==> src/rtl/uart_temp_pkg.sv <==
// uart_temp_pkg: shared ASCII constants, oversample ratio and FSM state types
// for the UART temperature receiver.
package uart_temp_pkg;
    localparam int OVS = 16;
    localparam logic [7:0] ASCII_0 = 8'h30;
    localparam logic [7:0] ASCII_9 = 8'h39;
    localparam logic [7:0] ASCII_DOT = 8'h2E;
    localparam logic [7:0] ASCII_CR = 8'h0D;
    localparam logic [7:0] ASCII_LF = 8'h0A;
    typedef enum logic [2:0] {B_IDLE, B_START, B_DATA, B_PARITY, B_STOP} byte_state_t;
    typedef enum logic [1:0] {P_INT, P_FRAC, P_DONE_FRAC, P_DISCARD} parse_state_t;
endpackage

==> src/rtl/uart_temp_rx_if.sv <==
// uart_temp_rx_if: serial input and temperature report outputs of uart_temp_rx.
interface uart_temp_rx_if;
    logic        rxd;
    logic [31:0] temp_x10;
    logic        temp_valid;
    logic        frame_err;
    logic        overflow_err;
    modport master (input rxd, output temp_x10, temp_valid, frame_err, overflow_err);
    modport slave (output rxd, input temp_x10, temp_valid, frame_err, overflow_err);
endinterface

==> src/rtl/uart_rx_byte.sv <==
// uart_rx_byte: 16x oversampling UART byte receiver (8N1, or 8E1 when
// UART_RX_PARITY_EN is defined).
module uart_rx_byte
    import uart_temp_pkg::*;
#(
    parameter int CLK_HZ = 50_000_000,
    parameter int BAUD = 115200
) (
    input  logic       osc,
    input  logic       reset,
    input  logic       rxd,
    output logic [7:0] byte_data,
    output logic       byte_strobe,
    output logic       frame_err
);
    localparam int DIV = CLK_HZ / (BAUD * OVS);
    localparam int DW = $clog2(DIV + 1);
    logic s1, s2, s3, tick, mid, fall, perr, strobe_n, ferr_n;
    logic [DW-1:0] div, div_n;
    logic [3:0] ph, ph_n;
    logic [2:0] bcnt, bcnt_n;
    logic [7:0] sh, sh_n;
    byte_state_t state, state_n;
    assign tick = div == DW'(DIV - 1);
    assign mid = tick && ph == 4'd15;
    assign fall = s3 & ~s2;
    assign byte_data = sh;
`ifdef UART_RX_PARITY_EN
    logic par, par_n;
    assign perr = par;
    always_ff @(posedge osc or posedge reset)
        if (reset) par <= 1'b0;
        else par <= par_n;
`else
    assign perr = 1'b0;
`endif
    always_ff @(posedge osc or posedge reset)
        if (reset) begin
            {s1, s2, s3} <= 3'b111;
            state <= B_IDLE;
            div <= '0;
            ph <= '0;
            bcnt <= '0;
            sh <= '0;
            byte_strobe <= 1'b0;
            frame_err <= 1'b0;
        end else begin
            {s1, s2, s3} <= {rxd, s1, s2};
            state <= state_n;
            div <= div_n;
            ph <= ph_n;
            bcnt <= bcnt_n;
            sh <= sh_n;
            byte_strobe <= strobe_n;
            frame_err <= ferr_n;
        end
    always_comb begin
        state_n = state;
        div_n = tick ? '0 : div + 1'b1;
        ph_n = tick ? ph + 4'd1 : ph;
        bcnt_n = bcnt;
        sh_n = sh;
        strobe_n = 1'b0;
        ferr_n = 1'b0;
`ifdef UART_RX_PARITY_EN
        par_n = par;
`endif
        case (state)
            B_IDLE: if (fall) begin
                state_n = B_START;
                div_n = '0;
                ph_n = '0;
            end
            B_START: if (tick && ph == 4'd7) begin
                state_n = s2 ? B_IDLE : B_DATA;
                ph_n = '0;
                bcnt_n = '0;
            end
            B_DATA: if (mid) begin
                sh_n = {s2, sh[7:1]};
                bcnt_n = bcnt + 3'd1;
`ifdef UART_RX_PARITY_EN
                state_n = bcnt == 3'd7 ? B_PARITY : B_DATA;
`else
                state_n = bcnt == 3'd7 ? B_STOP : B_DATA;
`endif
            end
`ifdef UART_RX_PARITY_EN
            B_PARITY: if (mid) begin
                par_n = s2 ^ (^sh);
                state_n = B_STOP;
            end
`endif
            B_STOP: if (mid) begin
                state_n = B_IDLE;
                strobe_n = s2 & ~perr;
                ferr_n = ~s2 | perr;
            end
            default: state_n = B_IDLE;
        endcase
    end
endmodule

==> src/rtl/uart_temp_rx.sv <==
// uart_temp_rx: parses ASCII decimal temperature reports ("23.5\r") from a UART
// into a x10 value; UART_RX_PARITY_EN enables even parity on the link.
module uart_temp_rx
    import uart_temp_pkg::*;
#(
    parameter int CLK_HZ = 50_000_000,
    parameter int BAUD = 115200,
    parameter int MAX_INT_DIGITS = 5
) (
    input logic osc,
    input logic reset,
    uart_temp_rx_if.master bus
);
    localparam int NW = $clog2(MAX_INT_DIGITS + 1);
    logic [7:0] b;
    logic stb, ferr, is_dig, is_term, valid, valid_n, ovf, ovf_n;
    logic [31:0] acc, acc_n, x10, x10_n;
    logic [3:0] frac, frac_n, d;
    logic [NW-1:0] nd, nd_n;
    parse_state_t ps, ps_n;
    uart_rx_byte #(.CLK_HZ(CLK_HZ), .BAUD(BAUD)) u_byte (
        .osc(osc), .reset(reset), .rxd(bus.rxd),
        .byte_data(b), .byte_strobe(stb), .frame_err(ferr)
    );
    assign bus.temp_x10 = x10;
    assign bus.temp_valid = valid;
    assign bus.frame_err = ferr;
    assign bus.overflow_err = ovf;
    assign is_dig = b >= ASCII_0 && b <= ASCII_9;
    assign is_term = b == ASCII_CR || b == ASCII_LF;
    assign d = b[3:0];
    always_ff @(posedge osc or posedge reset)
        if (reset) begin
            ps <= P_INT;
            acc <= '0;
            frac <= '0;
            nd <= '0;
            x10 <= '0;
            valid <= 1'b0;
            ovf <= 1'b0;
        end else begin
            ps <= ps_n;
            acc <= acc_n;
            frac <= frac_n;
            nd <= nd_n;
            x10 <= x10_n;
            valid <= valid_n;
            ovf <= ovf_n;
        end
    always_comb begin
        ps_n = ps;
        acc_n = acc;
        frac_n = frac;
        nd_n = nd;
        x10_n = x10;
        valid_n = 1'b0;
        ovf_n = 1'b0;
        if (stb) begin
            if (is_term) begin
                ps_n = P_INT;
                acc_n = '0;
                frac_n = '0;
                nd_n = '0;
                valid_n = ps != P_DISCARD && nd != '0;
                x10_n = valid_n ? (acc << 3) + (acc << 1) + {28'd0, frac} : x10;
            end else if (ps == P_INT && is_dig) begin
                ovf_n = nd == NW'(MAX_INT_DIGITS);
                ps_n = ovf_n ? P_DISCARD : P_INT;
                acc_n = ovf_n ? acc : (acc << 3) + (acc << 1) + {28'd0, d};
                nd_n = ovf_n ? nd : nd + 1'b1;
            end else if (ps == P_INT && b == ASCII_DOT) begin
                ps_n = P_FRAC;
            end else if (ps == P_FRAC && is_dig) begin
                frac_n = d;
                ps_n = P_DONE_FRAC;
            end else if (!(ps == P_DONE_FRAC && is_dig)) begin
                ps_n = P_DISCARD;
            end
        end
    end
endmodule

==> src/flat_wrapper.sv <==
// flat-port wrapper written by rule: the top's interface ports become plain ports
module uart_temp_rx_flat import uart_temp_pkg::*;
#(
    parameter int CLK_HZ = 50_000_000,
    parameter int BAUD = 115200,
    parameter int MAX_INT_DIGITS = 5
)
  (osc, reset, bus_rxd, bus_temp_x10, bus_temp_valid, bus_frame_err, bus_overflow_err);
  uart_temp_rx_if bus_i ();
  input logic osc;
  input logic reset;
  input wire logic [$bits(bus_i.rxd)-1:0] bus_rxd;
  output wire logic [$bits(bus_i.temp_x10)-1:0] bus_temp_x10;
  output wire logic [$bits(bus_i.temp_valid)-1:0] bus_temp_valid;
  output wire logic [$bits(bus_i.frame_err)-1:0] bus_frame_err;
  output wire logic [$bits(bus_i.overflow_err)-1:0] bus_overflow_err;
  assign bus_i.rxd = bus_rxd;
  assign bus_temp_x10 = bus_i.temp_x10;
  assign bus_temp_valid = bus_i.temp_valid;
  assign bus_frame_err = bus_i.frame_err;
  assign bus_overflow_err = bus_i.overflow_err;
  uart_temp_rx #(.CLK_HZ(CLK_HZ), .BAUD(BAUD), .MAX_INT_DIGITS(MAX_INT_DIGITS)) u_core (.osc(osc), .reset(reset), .bus(bus_i));
endmodule
==> config.mk <==
export PLATFORM = ihp-sg13g2
export DESIGN_NAME = uart_temp_rx_flat
export DESIGN_NICKNAME = d
export VERILOG_FILES = /design/src/rtl/uart_temp_pkg.sv /design/src/rtl/uart_temp_rx_if.sv /design/src/rtl/uart_rx_byte.sv /design/src/rtl/uart_temp_rx.sv /design/src/flat_wrapper.sv
export SDC_FILE = /design/constraint.sdc
export NUM_CORES = 1
export LEC_CHECK = 0
export ABC_AREA = 1
export ABC_CLOCK_PERIOD_IN_PS = 2500
export BUFFER_PORTS_ARGS = -buffer_cell sg13g2_buf_2
export CORE_MARGIN = 20
export CORE_UTILIZATION = 52
export CTS_BUF_LIST = sg13g2_buf_8
export DETAILED_ROUTE_END_ITERATION = 10
export HOLD_SLACK_MARGIN = 0.15
export MAX_ROUTING_LAYER = Metal4
export PLACE_DENSITY = 0.74
export SLEW_MARGIN = 10
export SYNTH_ARGS = -nofsm -noshare
export SYNTH_HDL_FRONTEND = slang
export SYNTH_SLANG_ARGS = --single-unit
==> constraint.sdc <==
create_clock -name osc -period 2.5 [get_ports osc]
set_clock_uncertainty 0.05 [all_clocks]
set_input_delay 0.5 -clock osc [delete_from_list [all_inputs] [get_ports osc]]
set_output_delay 0.5 -clock osc [all_outputs]
set_load 0.02 [all_outputs]
# After elaboration in Yosys (flattened, before gate mapping)
# Cells that the tools add are included.
[op_classes] add_sub_neg=7 order_cmp=2 eq_ne=22 mux=42 bitwise_logic=2 reduce_logical=22
[op_table] cell="31-bit 2-to-1 mux" count=3
[op_table] cell="32-bit adder" count=1
[op_table] cell="32-bit by 4-bit adder with 32-bit output" count=1
[op_table] cell="31-bit by 4-bit adder with 31-bit output" count=1
[op_table] cell="3-bit 2-to-1 mux" count=10
[op_table] cell="4-bit 2-to-1 mux" count=7
[op_table] cell="8-bit by 4-bit == test with 1-bit output (second input constant)" count=2
[op_table] cell="5-bit 2-to-1 mux" count=3
[op_table] cell="2-bit 2-to-1 mux" count=7
[op_table] cell="3-bit case mux with 4 select lines" count=1
[op_table] cell="2-bit inequality test (second input constant)" count=5
[op_table] cell="3-bit == test (second input constant)" count=3
[op_table] cell="1-bit 2-to-1 mux" count=9
[op_table] cell="3-bit AND reduction" count=3
[op_table] cell="8-bit by 6-bit == test with 1-bit output (second input constant)" count=1
[op_table] cell="8-bit by 6-bit greater-or-equal comparator with 1-bit output (second input constant)" count=1
[op_table] cell="8-bit by 6-bit less-or-equal comparator with 1-bit output (second input constant)" count=1
[op_table] cell="1-bit logical AND" count=8
[op_table] cell="4-bit case mux with 2 select lines" count=1
[op_table] cell="4-bit AND reduction" count=2
[op_table] cell="3-bit by 1-bit adder with 3-bit output (second input constant)" count=2
[op_table] cell="2-bit by 1-bit inequality test with 1-bit output (second input constant)" count=3
[op_table] cell="3-bit case mux with 2 select lines" count=1
[op_table] cell="2-bit nonzero test" count=3
[op_table] cell="other kinds (17)" count=18
[word_totals] register_bits=102 output_inout_bits=35 word_cells=114

# Longest topological paths before layout
# Gate-level depths: netlist of run 1.
[depth] ltp_word=8 ltp_mapped=33 mapped_depth_nobuf=32

# Modules after synthesis
# A second synthesis of run 1 with hierarchy kept.
[hier_totals] cells_unflattened=917 area_unflattened_um2=11900.6
[by_module_without_submodules] module="uart_temp_rx" instances=1 cells_each=784 area_each_um2=9638.0
[by_module_without_submodules] module="uart_rx_byte" instances=1 cells_each=133 area_each_um2=2262.6

# Least setup slack after synthesis of run 1
# OpenSTA, ideal clock, no wires.
[synth_path] path_kind="flip-flop to flip-flop" startpoint="register u_core.acc[1]" endpoint="register u_core.acc[22]" setup_ns=0.130 t_arrival_ns=2.306 path_slack_ns=0.014 stages_incl_launch_ff=34 path_buffers=1 period_less_slack_ns=2.486 cell_sequence="dfrbpq_1 > buf_16 > xor2_1 > nor2b_1 > a21oi_1 > a21oi_1 > nand2_2 > nor2_1 > inv_1 > nor2_1 > inv_2 > nor2_1 > inv_2 > nor2_2 > inv_2 > nor2_2 > inv_2 > nor2_1 > inv_2 > nor2_2 > inv_4 > nor2_2 > inv_8 > nor2_2 > inv_1 > nor2_2 > inv_2 > nor2_2 > inv_2 > nor2_2 > nand2_1 > nand2_1 > nand3_1 > o21ai_1"
[synth_between] elab_chain_cells=5
[synth_lines] element="start: declaration" line_no="uart_temp_rx.sv:17" text="logic [31:0] acc, acc_n, x10, x10_n;"
[synth_lines] element="start signal: assignment" line_no="uart_temp_rx.sv:43" text="acc <= acc_n;"
[synth_lines] element="32-bit adder"
[synth_lines] element="31-bit by 4-bit adder with 31-bit output" line_no="uart_temp_rx.sv:69" text="acc_n = ovf_n ? acc : (acc << 3) + (acc << 1) + {28'd0, d};"
[synth_lines] element="31-bit 2-to-1 mux" line_no="uart_temp_rx.sv:69"
[synth_lines] element="31-bit 2-to-1 mux" line_no="uart_temp_rx.sv:66" text="end else if (ps == P_INT && is_dig) begin"
[synth_lines] element="31-bit 2-to-1 mux" line_no="uart_temp_rx.sv:59" text="if (is_term) begin"
# Every way passes these cells. The select of a mux whose other input is x is not followed.
# A chain may end at the register's enable or synchronous reset.

# Worst setup path after layout of run 1
[layout_path] startpoint="register u_core.acc[2]" endpoint="register u_core.x10[31] (netlist: u_core.bus.temp_x10[31])"
[layout_between] elab_chain_cells=2
[layout_lines] element="32-bit adder" line_no="uart_temp_rx.sv:65" text="x10_n = valid_n ? (acc << 3) + (acc << 1) + {28'd0, frac} : x10;"
[layout_lines] element="32-bit by 4-bit adder with 32-bit output" line_no="uart_temp_rx.sv:65"
[layout_lines] element="end signal: assignment" line_no="uart_temp_rx.sv:46" text="x10 <= x10_n;"
[layout_lines] element="end: declaration" line_no="uart_temp_rx.sv:17"
# Every way passes these cells.

==> flow_metrics.py, run 1 <==
metrics = {
    "cts": {
        "clk_pin_slew_ps": 30,
        "htree_levels": 4,
        "cts_tree": "built",
        "clk_latency_ps": 240,
        "cts_sinks": 102,
        "cts_buffers": 17,
        "root_buffer": "buf_8",
        "cts_buffer_depth": 2,
    },
    "cells_and_area": {
        "fill_cells": 1183,
        "syn2layout_area_growth_pct": 21.7,
        "seq_area_um2": 5000,
        "final_common_cell": "buf_1",
        "final_cell_mix": "buf_1 (209), nand2_1 (167), inv_1 (139), dfrbpq_1 (98), o21ai_1 (86)",
        "post-route-util_pct": 65.2,
        "drive_above_1_share_pct": 16.7,
        "stdcell_area_um2": 14500,
        "num-nets-final": 1194,
        "multi_input_area_um2": 6010,
        "insertedDiodeCount": 0,
    },
    "sta": {
        "tightest_slew_ps": 303,
        "setup_viol": 19,
        "drv_fanout": 1,
        "relSlewSlack_pct": 87.9,
        "slew_violations": 0,
        "setup_slack_ps": -94.5,
        "fmax_ghz": 0.385,
        "rsz0062_at_grt": "true",
        "period_share_pct": 104,
        "fin_crit_ps": 2590,
        "tns_ps": -1030,
        "hold_viol": 0,
    },
    "synth": {
        "yosysTopAreaCellShare_pct": 42.0,
        "synth_nets": 927,
        "synth_comb_area_leader": "simple AND/OR/NAND/NOR gates",
        "ys_types": 36,
        "synth_area_leader_cell": "dfrbpq_1",
        "avgSynthCellArea_um2": 12.9,
        "synthesis.area_um2": 11900,
        "synth_xor_area_share_pct": 5.85,
        "synth-simple-area-share_pct": 30.5,
        "ys_seq_area_share_pct": 42.0,
        "synthMuxAreaShare_pct": 0.152,
        "yosys_warnings": 1,
        "synth_compound_area_share_pct": 11.8,
        "synth_cells": 924,
        "synth-seq-cells": 102,
        "yosys-top-cells-area": "dfrbpq_1 (42%), nand2_1 (12%), o21ai_1 (6.6%), inv_1 (6.5%), nor2_1 (6.2%)",
    },
    "grt": {
        "grt_pass1_vias": 6463,
        "grt_pass1_wl_mm": 38.4,
        "overflow": 0,
        "grt_usage_pct": 12.3,
        "antenna_found_initial": 0,
        "grt_max_degree": 17,
    },
    "routing": {
        "antenna_left": 0,
        "drtIter0Drc": 370,
        "detail_route.drc_violations": 0,
        "drt-wirelength-per-cell_um": 20.1,
        "viasPerCell": 5.57,
        "routed_wl_mm": 24.1,
        "vias": 6677,
        "dr.pass1.iters": 4,
    },
    "placement": {
        "gp_congestion": 0.610,
        "post-place-ws_ps": -174,
        "hpwlAfterDp_mm": 18.0,
        "port-buffer-count": 37,
        "post_dp_cell_area_um2": 13200,
    },
    "die": {
        "die_y_um": 191,
        "die-area_um2": 36600,
        "design.core.area_um2": 22200,
        "ios": 38,
        "nWellTaps": 0,
        "die_w_um": 191,
        "initial_core_util_pct": 53.6,
        "num_rows": 39,
    },
    "setup_path": {
        "worstPathMaxFanout": 4,
        "crit_path_max_incr_delay_ps": 200,
        "critPathRequiredTime_ps": 2570,
        "endpoint_kind": "flop",
        "slowest_stage": "dfrbpq_2",
        "crit_type": "reg -> reg",
        "reg2reg_depth": 28,
        "cpMostUsedCell": "nand2_2",
        "setup.worst_path.start_class": "flop",
        "crit_arrival_ps": 2670,
    },
    "power": {
        "p_int_mw": 2.85,
        "clkPwrFrac_pct": 27.1,
        "power_mw": 3.39,
        "p_per_area_nw_per_um2": 234,
        "p_leak_nw": 551,
        "sw_frac_of_total_pct": 16.0,
        "peakVddDrop_mv": 16.0,
        "power_switching_mw": 0.544,
        "pwr-share-comb_pct": 4.8,
        "seq_power_share_pct": 68.1,
    },
    "hold_path": {
        "min-delay-path-class": "reg -> reg",
        "holdPathStages": 0,
    },
    "run": {
        "drv_cap": 0,
    },
    "outcome": {
        "status": "finished, violations left",
        "violations": "max-fanout violations, negative setup slack",
    },
}
==> through the flow <==
stage          hold WS (ps)  instances
2_1_floorplan           134        924
6_report                228       1199
5_1_grt                 243       1199
3_5_place_dp            136       1104
4_1_cts                 233       1172
3_3_place_gp            134       1104
==> path summary, 6_finish.rpt <==
path | startpoint | to | slack, ps
worst min-delay path | u_core.u_byte.s2 | u_core.u_byte.s3 | 230
worst min register to register | u_core.u_byte.s2 | u_core.u_byte.s3 | 230
min in group asynchronous | reset | u_core.acc[17] | 480
worst max-delay path | u_core.acc[2] | u_core.bus.temp_x10[31] | -90
worst max register to register | u_core.acc[2] | u_core.bus.temp_x10[31] | -90
max in group asynchronous | reset | u_core.bus.temp_x10[24] | 1310
==> metal layers <==
layer | track usage (%) | up-vias | share of wire, % | wire, µm
Metal1 | - | 3534 | - | -
Metal2 | 22.7 | 2944 | 54 | 12900
Metal3 | 13.8 | 199 | 43 | 10300
Metal4 | 0 | 0 | 3.8 | 910
Metal5 | - | - | 0 | 0
==> worst max-delay path, delay by kind of cell, from the launching register on <==
family | cells | cell delay [ps]
simple gates | 25 | 1880
xor+xnor | 1 | 130
flops | 1 | 200
buf+inv | 1 | 100
compound gates | 1 | 140
==> registers in the layout (all words and copies together), names as in the netlist <==
name                       cells
u_core.u_byte.s1               1
u_core.u_byte.div              5
u_core.u_byte.ph               4
u_core.u_byte.state            3
u_core.acc                    31
u_core.bus.overflow_err        1
u_core.u_byte.byte_strobe      1
u_core.u_byte.s2               1
u_core.frac                    4
u_core.u_byte.byte_data        8
u_core.bus.temp_x10           32
u_core.u_byte.frame_err        1
u_core.nd                      3
u_core.bus.temp_valid          1
u_core.u_byte.bcnt             3
u_core.ps                      2
u_core.u_byte.s3               1
==> layout make-up <==
class	count	share of cell area, %
inverter	156	6.32
timing repair buffer	268	14.5
clock buffer	17	2.77
clock inverter	10	0.376
sequential	102	34.5
multi-input combinational	646	41.5
==> cells by family (layout without fill, tap and decap cells) <==
logic type,Yosys count,count (layout)
simple gates,446,446
buf+inv,176,451
compound gates,151,151
flops,102,102
xor+xnor,48,48
mux,1,1
==> power groups by stage <==
stage               logic [mW]  registers [mW]  clock network [mW]
floorplan                0.121            2.33                   0
finish                   0.162            2.31               0.920
global route             0.186            2.31                1.01
CTS                      0.164            2.31               0.937
detailed placement       0.164            2.33                   0
global placement         0.158            2.33                   0
==> Yosys cell counts (all sizes together) <==
cell           n
dlygate4sd2    1
xor2          19
nor3          21
nand2b        15
or2            1
o21ai         86
xnor2         29
a21o           7
nor2         116
or3            1
a21oi         55
mux2           1
nor4           5
and3           1
a22oi          1
inv          156
nor2b          9
dfrbpq       102
a221oi         2
nand3         54
nand4          9
nand2        210
and2           2
buf           19
nand3b         2
==> what timing repair did <==
| action | CTS | global route |
|---|---|---|
| gates cloned | 0 | 0 |
| hold buffers | 1 | 0 |
| setup buffers | 40 | 36 |
| pin swaps | 9 | 54 |
| resized for setup | 26 | 61 |
| setup endpoints to repair | 17 | 34 |
| endpoints found under the hold margin | 1 | 0 |
Note: power is estimated with default switching activity, not from simulation.
==> run 2, diff against run 1 <==
- ABC_AREA: 1 -> 0
- CTS_CLUSTER_SIZE: unset -> 4
- PLACE_DENSITY: 0.74 -> 0.73
- RECOVER_POWER: unset -> 25
==> run 2 against run 1 <==
Effect of this change:
- the flow finishes with violations (max-fanout violations)
- die area increased by 23%
- critical path depth decreased by 13
- synthesized cell count increased by 26%
- final cell count increased by 8.9%
- register-to-register slack improved by 140 ps
- combinational power decreased by 28%
- clock power increased by 1%
- critical path type unchanged
- highest routed layer unchanged
==> flow_metrics.py, run 2 <==
metrics = {
    "placement": {
        "gp_congestion": 0.593,
        "hpwlAfterDp_mm": 23.9,
        "port-buffer-count": 37,
        "place_inst": 1246,
        "post-place-ws_ps": -29.1,
    },
    "setup_path": {
        "crit_path_max_incr_delay_ps": 230,
        "crit_type": "reg -> reg",
        "slowest_stage": "or4_1",
        "critPathLaunch": "u_core.acc[5]",
        "cp_top_family": "simple AND/OR/NAND/NOR gates",
        "reg2reg_from": "u_core.acc[5]",
        "worstPathMaxFanout": 6,
        "critPathRequiredTime_ps": 2570,
        "worst-r2r-setup-slack_ps": 50,
        "path_cells": "buf_1 > nor2_1 > nand2_1 > nand3_1 > buf_1 > a221oi_1 > buf_1 > nor4_1 > a21o_1 > or4_1 > nand4_1 > buf_2 > or4_1 > or4_1 > nand3_1",
        "setup.worst_path.start_class": "flop",
        "critical_path_depth": 15,
        "worst-path-buf-inv": 4,
        "reg2reg_depth": 15,
        "crit_arrival_ps": 2520,
        "r2r-end": "u_core.bus.temp_x10[31]",
        "endpoint_kind": "flop",
        "crit_end": "u_core.bus.temp_x10[31]",
    },
    "synth": {
        "synth_nets": 1165,
        "yosysTopAreaCellShare_pct": 32.5,
        "synth.most_common_cell": "o21ai_1",
        "yosys-top-cells-area": "dfrbpq_1 (32%), o21ai_1 (7.6%), xnor2_1 (5.9%), nand2_1 (5.2%), buf_1 (5.1%)",
        "synthesis.area_um2": 15400,
        "synth_common_cells": "o21ai_1 (128), nand2_1 (110), buf_1 (108)",
        "synth-seq-cells": 102,
        "yosys_warnings": 1,
        "ys_types": 34,
        "synth_area_leader_cell": "dfrbpq_1",
        "synth_cells": 1162,
        "avgSynthCellArea_um2": 13.2,
        "synth-main-ff-cell": "dfrbpq_1",
        "ys_seq_area_share_pct": 32.5,
    },
    "sta": {
        "fin_crit_ps": 2450,
        "slew_violations": 0,
        "rsz0062_at_grt": "true",
        "period_share_pct": 98.0,
        "setup_slack_ps": 49.5,
        "tightest_slew_ps": 469,
        "relSlewSlack_pct": 81.3,
        "setup_viol": 0,
        "hold_viol": 0,
        "fmax_ghz": 0.408,
        "drv_fanout": 1,
    },
    "routing": {
        "metal2Wirelength_mm": 16.1,
        "antenna_left": 0,
        "detail_route.drc_violations": 0,
        "viasPerCell": 6.58,
        "drt-wirelength-per-cell_um": 23.5,
        "routed_wl_mm": 30.7,
        "vias": 8600,
        "wl_metal4_mm": 1.31,
        "drtIter0Drc": 645,
        "wl_metal3_mm": 13.3,
        "dr.pass1.iters": 4,
    },
    "die": {
        "die_w_um": 212,
        "initial_core_util_pct": 54.0,
        "die-area_um2": 44900,
        "num_rows": 44,
        "design.core.area_um2": 28500,
        "ios": 38,
        "nWellTaps": 0,
        "die_y_um": 212,
    },
    "hold_path": {
        "hold_start": "u_core.bus.temp_x10[20]",
        "min-delay-path-class": "reg -> reg",
    },
    "cells_and_area": {
        "post-route-util_pct": 59.1,
        "largest_reg_flops": 32,
        "drive_above_1_share_pct": 8.65,
        "num-nets-final": 1301,
        "seq_area_um2": 5010,
        "final_cell_mix": "buf_1 (178), o21ai_1 (128), nand2_1 (109), dfrbpq_1 (94), nor2_1 (84)",
        "syn2layout_area_growth_pct": 9.59,
        "instances_no_fill": 1306,
        "insertedDiodeCount": 0,
        "final_common_cell": "buf_1",
        "fill_cells": 1590,
        "multi_input_area_um2": 9130,
    },
    "power": {
        "power_mw": 3.38,
        "p_leak_nw": 801,
        "p_per_area_nw_per_um2": 200,
        "peakVddDrop_mv": 3.57,
    },
    "grt": {
        "grt_max_degree": 17,
        "grt_pass1_wl_mm": 48.9,
        "grt_pass1_vias": 8167,
        "grt_usage_pct": 12.4,
        "overflow": 0,
        "antenna_found_initial": 0,
    },
    "cts": {
        "cts_sinks": 102,
        "cts_buffers": 17,
        "cts_buffer_depth": 2,
        "cts_tree": "built",
        "clk_latency_ps": 240,
        "clk_pin_slew_ps": 30,
        "root_buffer": "buf_8",
        "htree_levels": 4,
    },
    "outcome": {
        "violations": "max-fanout violations",
        "status": "finished, violations left",
    },
    "run": {
        "drv_cap": 0,
    },
}
[run 2: changes by cell type after synthesis, moves of 36 or more]
cell,change
nand2_1,-81
o21ai_1,+42
buf_1,+96
a22oi_1,+36
inv_1,-83
[run 2: layer usage]
| layer | global-route usage [%] | vias up | part of all wire [%] |
|---|---|---|---|
| Metal2 | 22.5 | 3950 | 52 |
| Metal1 | - | 4386 | - |
| Metal3 | 14.1 | 264 | 43 |
| Metal5 | - | - | 0 |
| Metal4 | 0.0493 | 0 | 4.3 |
[run 2: logic make-up (layout without fill, tap and decap cells)]
family                    count (synthesis)  count (layout)  share of synthesized area [%]
buffers and inverters                   184             328                           8.68
and+or+nand+nor                         473             473                           28.1
AOI/OAI and AO/OA                       292             292                           19.7
muxes                                    24              24                           2.83
DFF                                     102             102                           32.5
xor gates and xnor gates                 87              87                           8.21
[run 2: per-stage QoR]
step	setup TNS, ps	area [µm²]	hold WS [ps]
finish	0	16900	227
global route	-202	16900	242
floorplan	0	15400	134
CTS	-13.8	16500	234
global placement	-39.5	16000	135
detailed placement	-46.0	16000	137
[run 2: worst min-delay path by stage]
| stage | end | slack [ps] | cells after the start |
|---|---|---|---|
| 2_1_floorplan | u_core.u_byte.s2 | 130 | 0 |
| 3_3_place_gp | u_core.u_byte.s2 | 130 | 0 |
| 5_1_grt | u_core.bus.temp_x10[20] | 240 | 2 |
| 6_report | u_core.bus.temp_x10[20] | 230 | 2 |
| 4_1_cts | u_core.bus.temp_x10[12] | 230 | 2 |
| 3_5_place_dp | u_core.u_byte.s2 | 140 | 0 |
[run 2: worst min-delay path, delay by kind of cell, from the launching register on]
kind               cells  cell delay (ps)
AOI/OAI and AO/OA      1               40
and+or+nand+nor        1               30
DFF                    1              170
[run 2: report_power, final]
group          internal [mW]  switching, mW
clock network          0.508          0.422
logic                 0.0559         0.0609
registers               2.29         0.0407
[run 2: repair_timing]
| item | in CTS | in global routing |
|---|---|---|
| setup endpoints to repair | 7 | 22 |
| resized for setup | 0 | 34 |
| gates cloned | 0 | 0 |
| pin swaps | 2 | 20 |
| setup buffers | 5 | 27 |
| endpoints found under the hold margin | 1 | 0 |
| hold buffers | 1 | 0 |
[run 2: area by class of cell]
type	instances	area share, %
multi-input combinational	876	54.2
inverter	59	1.92
sequential	102	29.7
clock buffer	17	2.38
timing repair buffer	242	11.5
clock inverter	10	0.323
==> run 3, diff against run 2 <==
- CELL_PAD_IN_SITES_DETAIL_PLACEMENT: unset -> 0
- CELL_PAD_IN_SITES_GLOBAL_PLACEMENT: unset -> 1
- CORE_UTILIZATION: 52 -> 45
- GPL_TIMING_DRIVEN: unset -> 0
- PLACE_DENSITY: 0.73 -> unset
- PLACE_DENSITY_LB_ADDON: unset -> 0.1
==> run 3 against run 2 <==
Effect of this change:
- the flow finishes with violations (max-fanout violations, negative setup slack)
- wire length is 24% higher
- clock power is 3.4% higher
- via count is 7.4% higher
- combinational power is 17% higher
- cell area is 8.6% higher
- sequential power hardly changed
- hold slack worse by 77 ps
- register-to-register slack worse by 170 ps
- critical path type unchanged
==> flow_metrics.py, run 3 (synthesis gave the netlist of run 2 again) <==
metrics = {
    "setup_path": {
        "crit_arrival_ps": 2680,
        "critPathRequiredTime_ps": 2560,
        "worstPathMaxFanout": 7,
        "crit_type": "reg -> reg",
        "cp_top_family": "buffers and inverters",
        "crit_path_max_incr_delay_ps": 220,
        "setup.worst_path.start_class": "flop",
        "slowest_stage": "a221oi_1",
        "path_cells": "buf_8 > o21ai_1 > a221oi_1 > buf_4 > buf_8 > buf_16 > a21oi_2 > a221oi_1 > xnor2_1 > nand2_2 > buf_1 > buf_2 > nor4_2 > buf_8 > nand4_1 > buf_2 > buf_1 > o21ai_1 > nand3_1 > o21ai_1",
        "critPathLaunch": "u_core.acc[0]",
        "endpoint_kind": "flop",
        "reg2reg_from": "u_core.acc[0]",
        "worst-path-buf-inv": 9,
    },
    "run": {
        "drv_cap": 0,
    },
    "die": {
        "initial_core_util_pct": 46.0,
        "die_y_um": 225,
        "nWellTaps": 0,
        "design.core.area_um2": 33400,
        "ios": 38,
        "die-area_um2": 50600,
        "die_w_um": 225,
        "num_rows": 48,
    },
    "sta": {
        "hold_viol": 0,
        "setup_slack_ps": -121,
        "tightest_slew_ps": 527,
        "drv_fanout": 1,
        "tns_ps": -817,
        "rsz0062_at_grt": "true",
        "relSlewSlack_pct": 79.0,
        "fin_crit_ps": 2620,
        "period_share_pct": 105,
        "slew_violations": 0,
        "setup_viol": 18,
        "fmax_ghz": 0.382,
    },
    "cts": {
        "cts_hold_buf": 0,
        "root_buffer": "buf_8",
        "htree_levels": 4,
        "cts_tree": "built",
        "cts_sinks": 102,
        "clk_pin_slew_ps": 40,
        "clk_latency_ps": 240,
        "cts_buffer_depth": 2,
        "cts_buffers": 17,
    },
    "cells_and_area": {
        "stdcell_area_um2": 18300,
        "drive_above_1_share_pct": 13.2,
        "num-nets-final": 1426,
        "syn2layout_area_growth_pct": 19.0,
        "final_common_cell": "buf_1",
        "instances_no_fill": 1431,
        "largest_reg_flops": 32,
        "insertedDiodeCount": 0,
        "fill_cells": 1975,
        "final_cell_mix": "buf_1 (247), o21ai_1 (128), nand2_1 (99), dfrbpq_1 (98), nor2_1 (82)",
    },
    "outcome": {
        "violations": "max-fanout violations, negative setup slack",
        "status": "finished, violations left",
    },
    "grt": {
        "overflow": 0,
        "grt_pass1_vias": 8725,
        "grt_pass1_wl_mm": 58.1,
        "grt_max_degree": 17,
        "grt_usage_pct": 13.4,
        "antenna_found_initial": 0,
    },
    "power": {
        "peakVddDrop_mv": 3.96,
        "p_per_area_nw_per_um2": 187,
        "p_leak_nw": 1030,
        "power_mw": 3.42,
    },
    "routing": {
        "drt-wirelength-per-cell_um": 26.5,
        "routed_wl_mm": 38.0,
        "drtIter0Drc": 483,
        "antenna_left": 0,
        "detail_route.drc_violations": 0,
        "dr.pass1.iters": 4,
        "vias": 9235,
        "viasPerCell": 6.45,
    },
    "placement": {
        "hpwlAfterDp_mm": 28.2,
        "post_dp_cell_area_um2": 16400,
        "port-buffer-count": 37,
        "gp_congestion": 0.586,
        "place_inst": 1292,
    },
    "hold_path": {
        "hold_start": "u_core.u_byte.s1",
        "min-delay-path-class": "reg -> reg",
    },
}
## run 3: area by class of cell
| type | instances | area, µm² | area share (%) |
|---|---|---|---|
| clock buffer | 17 | 401 | 2.19 |
| sequential | 102 | 5000 | 27.3 |
| clock inverter | 10 | 54.4 | 0.297 |
| multi-input combinational | 876 | 9250 | 50.5 |
| timing repair buffer | 254 | 2320 | 12.7 |
| buffer | 113 | 956 | 5.22 |
| inverter | 59 | 321 | 1.75 |
## run 3: worst paths after layout
kind,endpoint,slack [ps],cells after the start
max,u_core.acc[22],-120,20
min,u_core.u_byte.s2,150,0
max reg2reg,u_core.acc[22],-120,20
min reg2reg,u_core.u_byte.s2,150,0
max in group asynchronous,u_core.bus.temp_x10[6],1050,6
min in group asynchronous,u_core.bus.temp_x10[8],670,3
## run 3: per-stage QoR
| stage | worst slack, ps | utilization, % | hold slack (ps) |
|---|---|---|---|
| final | -121 | 54.7 | 150 |
| after global routing | -225 | 54.7 | 152 |
| after CTS | -26.0 | 53.0 | 152 |
| after detailed placement | -841 | 49.0 | 137 |
| after global placement | -405 | 47.0 | 135 |
| after floorplan | 80.2 | - | 134 |
## run 3: metal layers
layer | share of wire (%) | track usage, % | up-vias | routed length [µm]
Metal1 | - | - | 4636 | -
Metal2 | 51 | 24.2 | 4252 | 19500
Metal3 | 44 | 15.4 | 347 | 16700
Metal4 | 4.9 | 0.147 | 0 | 1870
Metal5 | 0 | - | - | 0
## run 3: where the power goes
part,internal [mW],switching (mW)
sequential,2.29,0.0279
combinational,0.0609,0.0762
clock,0.509,0.452
total,2.86,0.556
## run 3: what timing repair did
item / in CTS / in global routing
resized for setup: 94 / 53
pin swaps: 45 / 65
setup endpoints to repair: 45 / 50
setup buffers: 75 / 53
## run 3: worst register-to-register path, stage delays in order, from the launching register on
cell and delay, ps:
dfrbpq_1 190, buf_8 80, o21ai_1 80, a221oi_1 210, buf_4 170, buf_8 80
buf_16 70, a21oi_2 50, a221oi_1 220, xnor2_1 150, nand2_2 120, buf_1 90
buf_2 80, nor4_2 150, buf_8 120, nand4_1 90, buf_2 120, buf_1 70
o21ai_1 90, nand3_1 110, o21ai_1 90
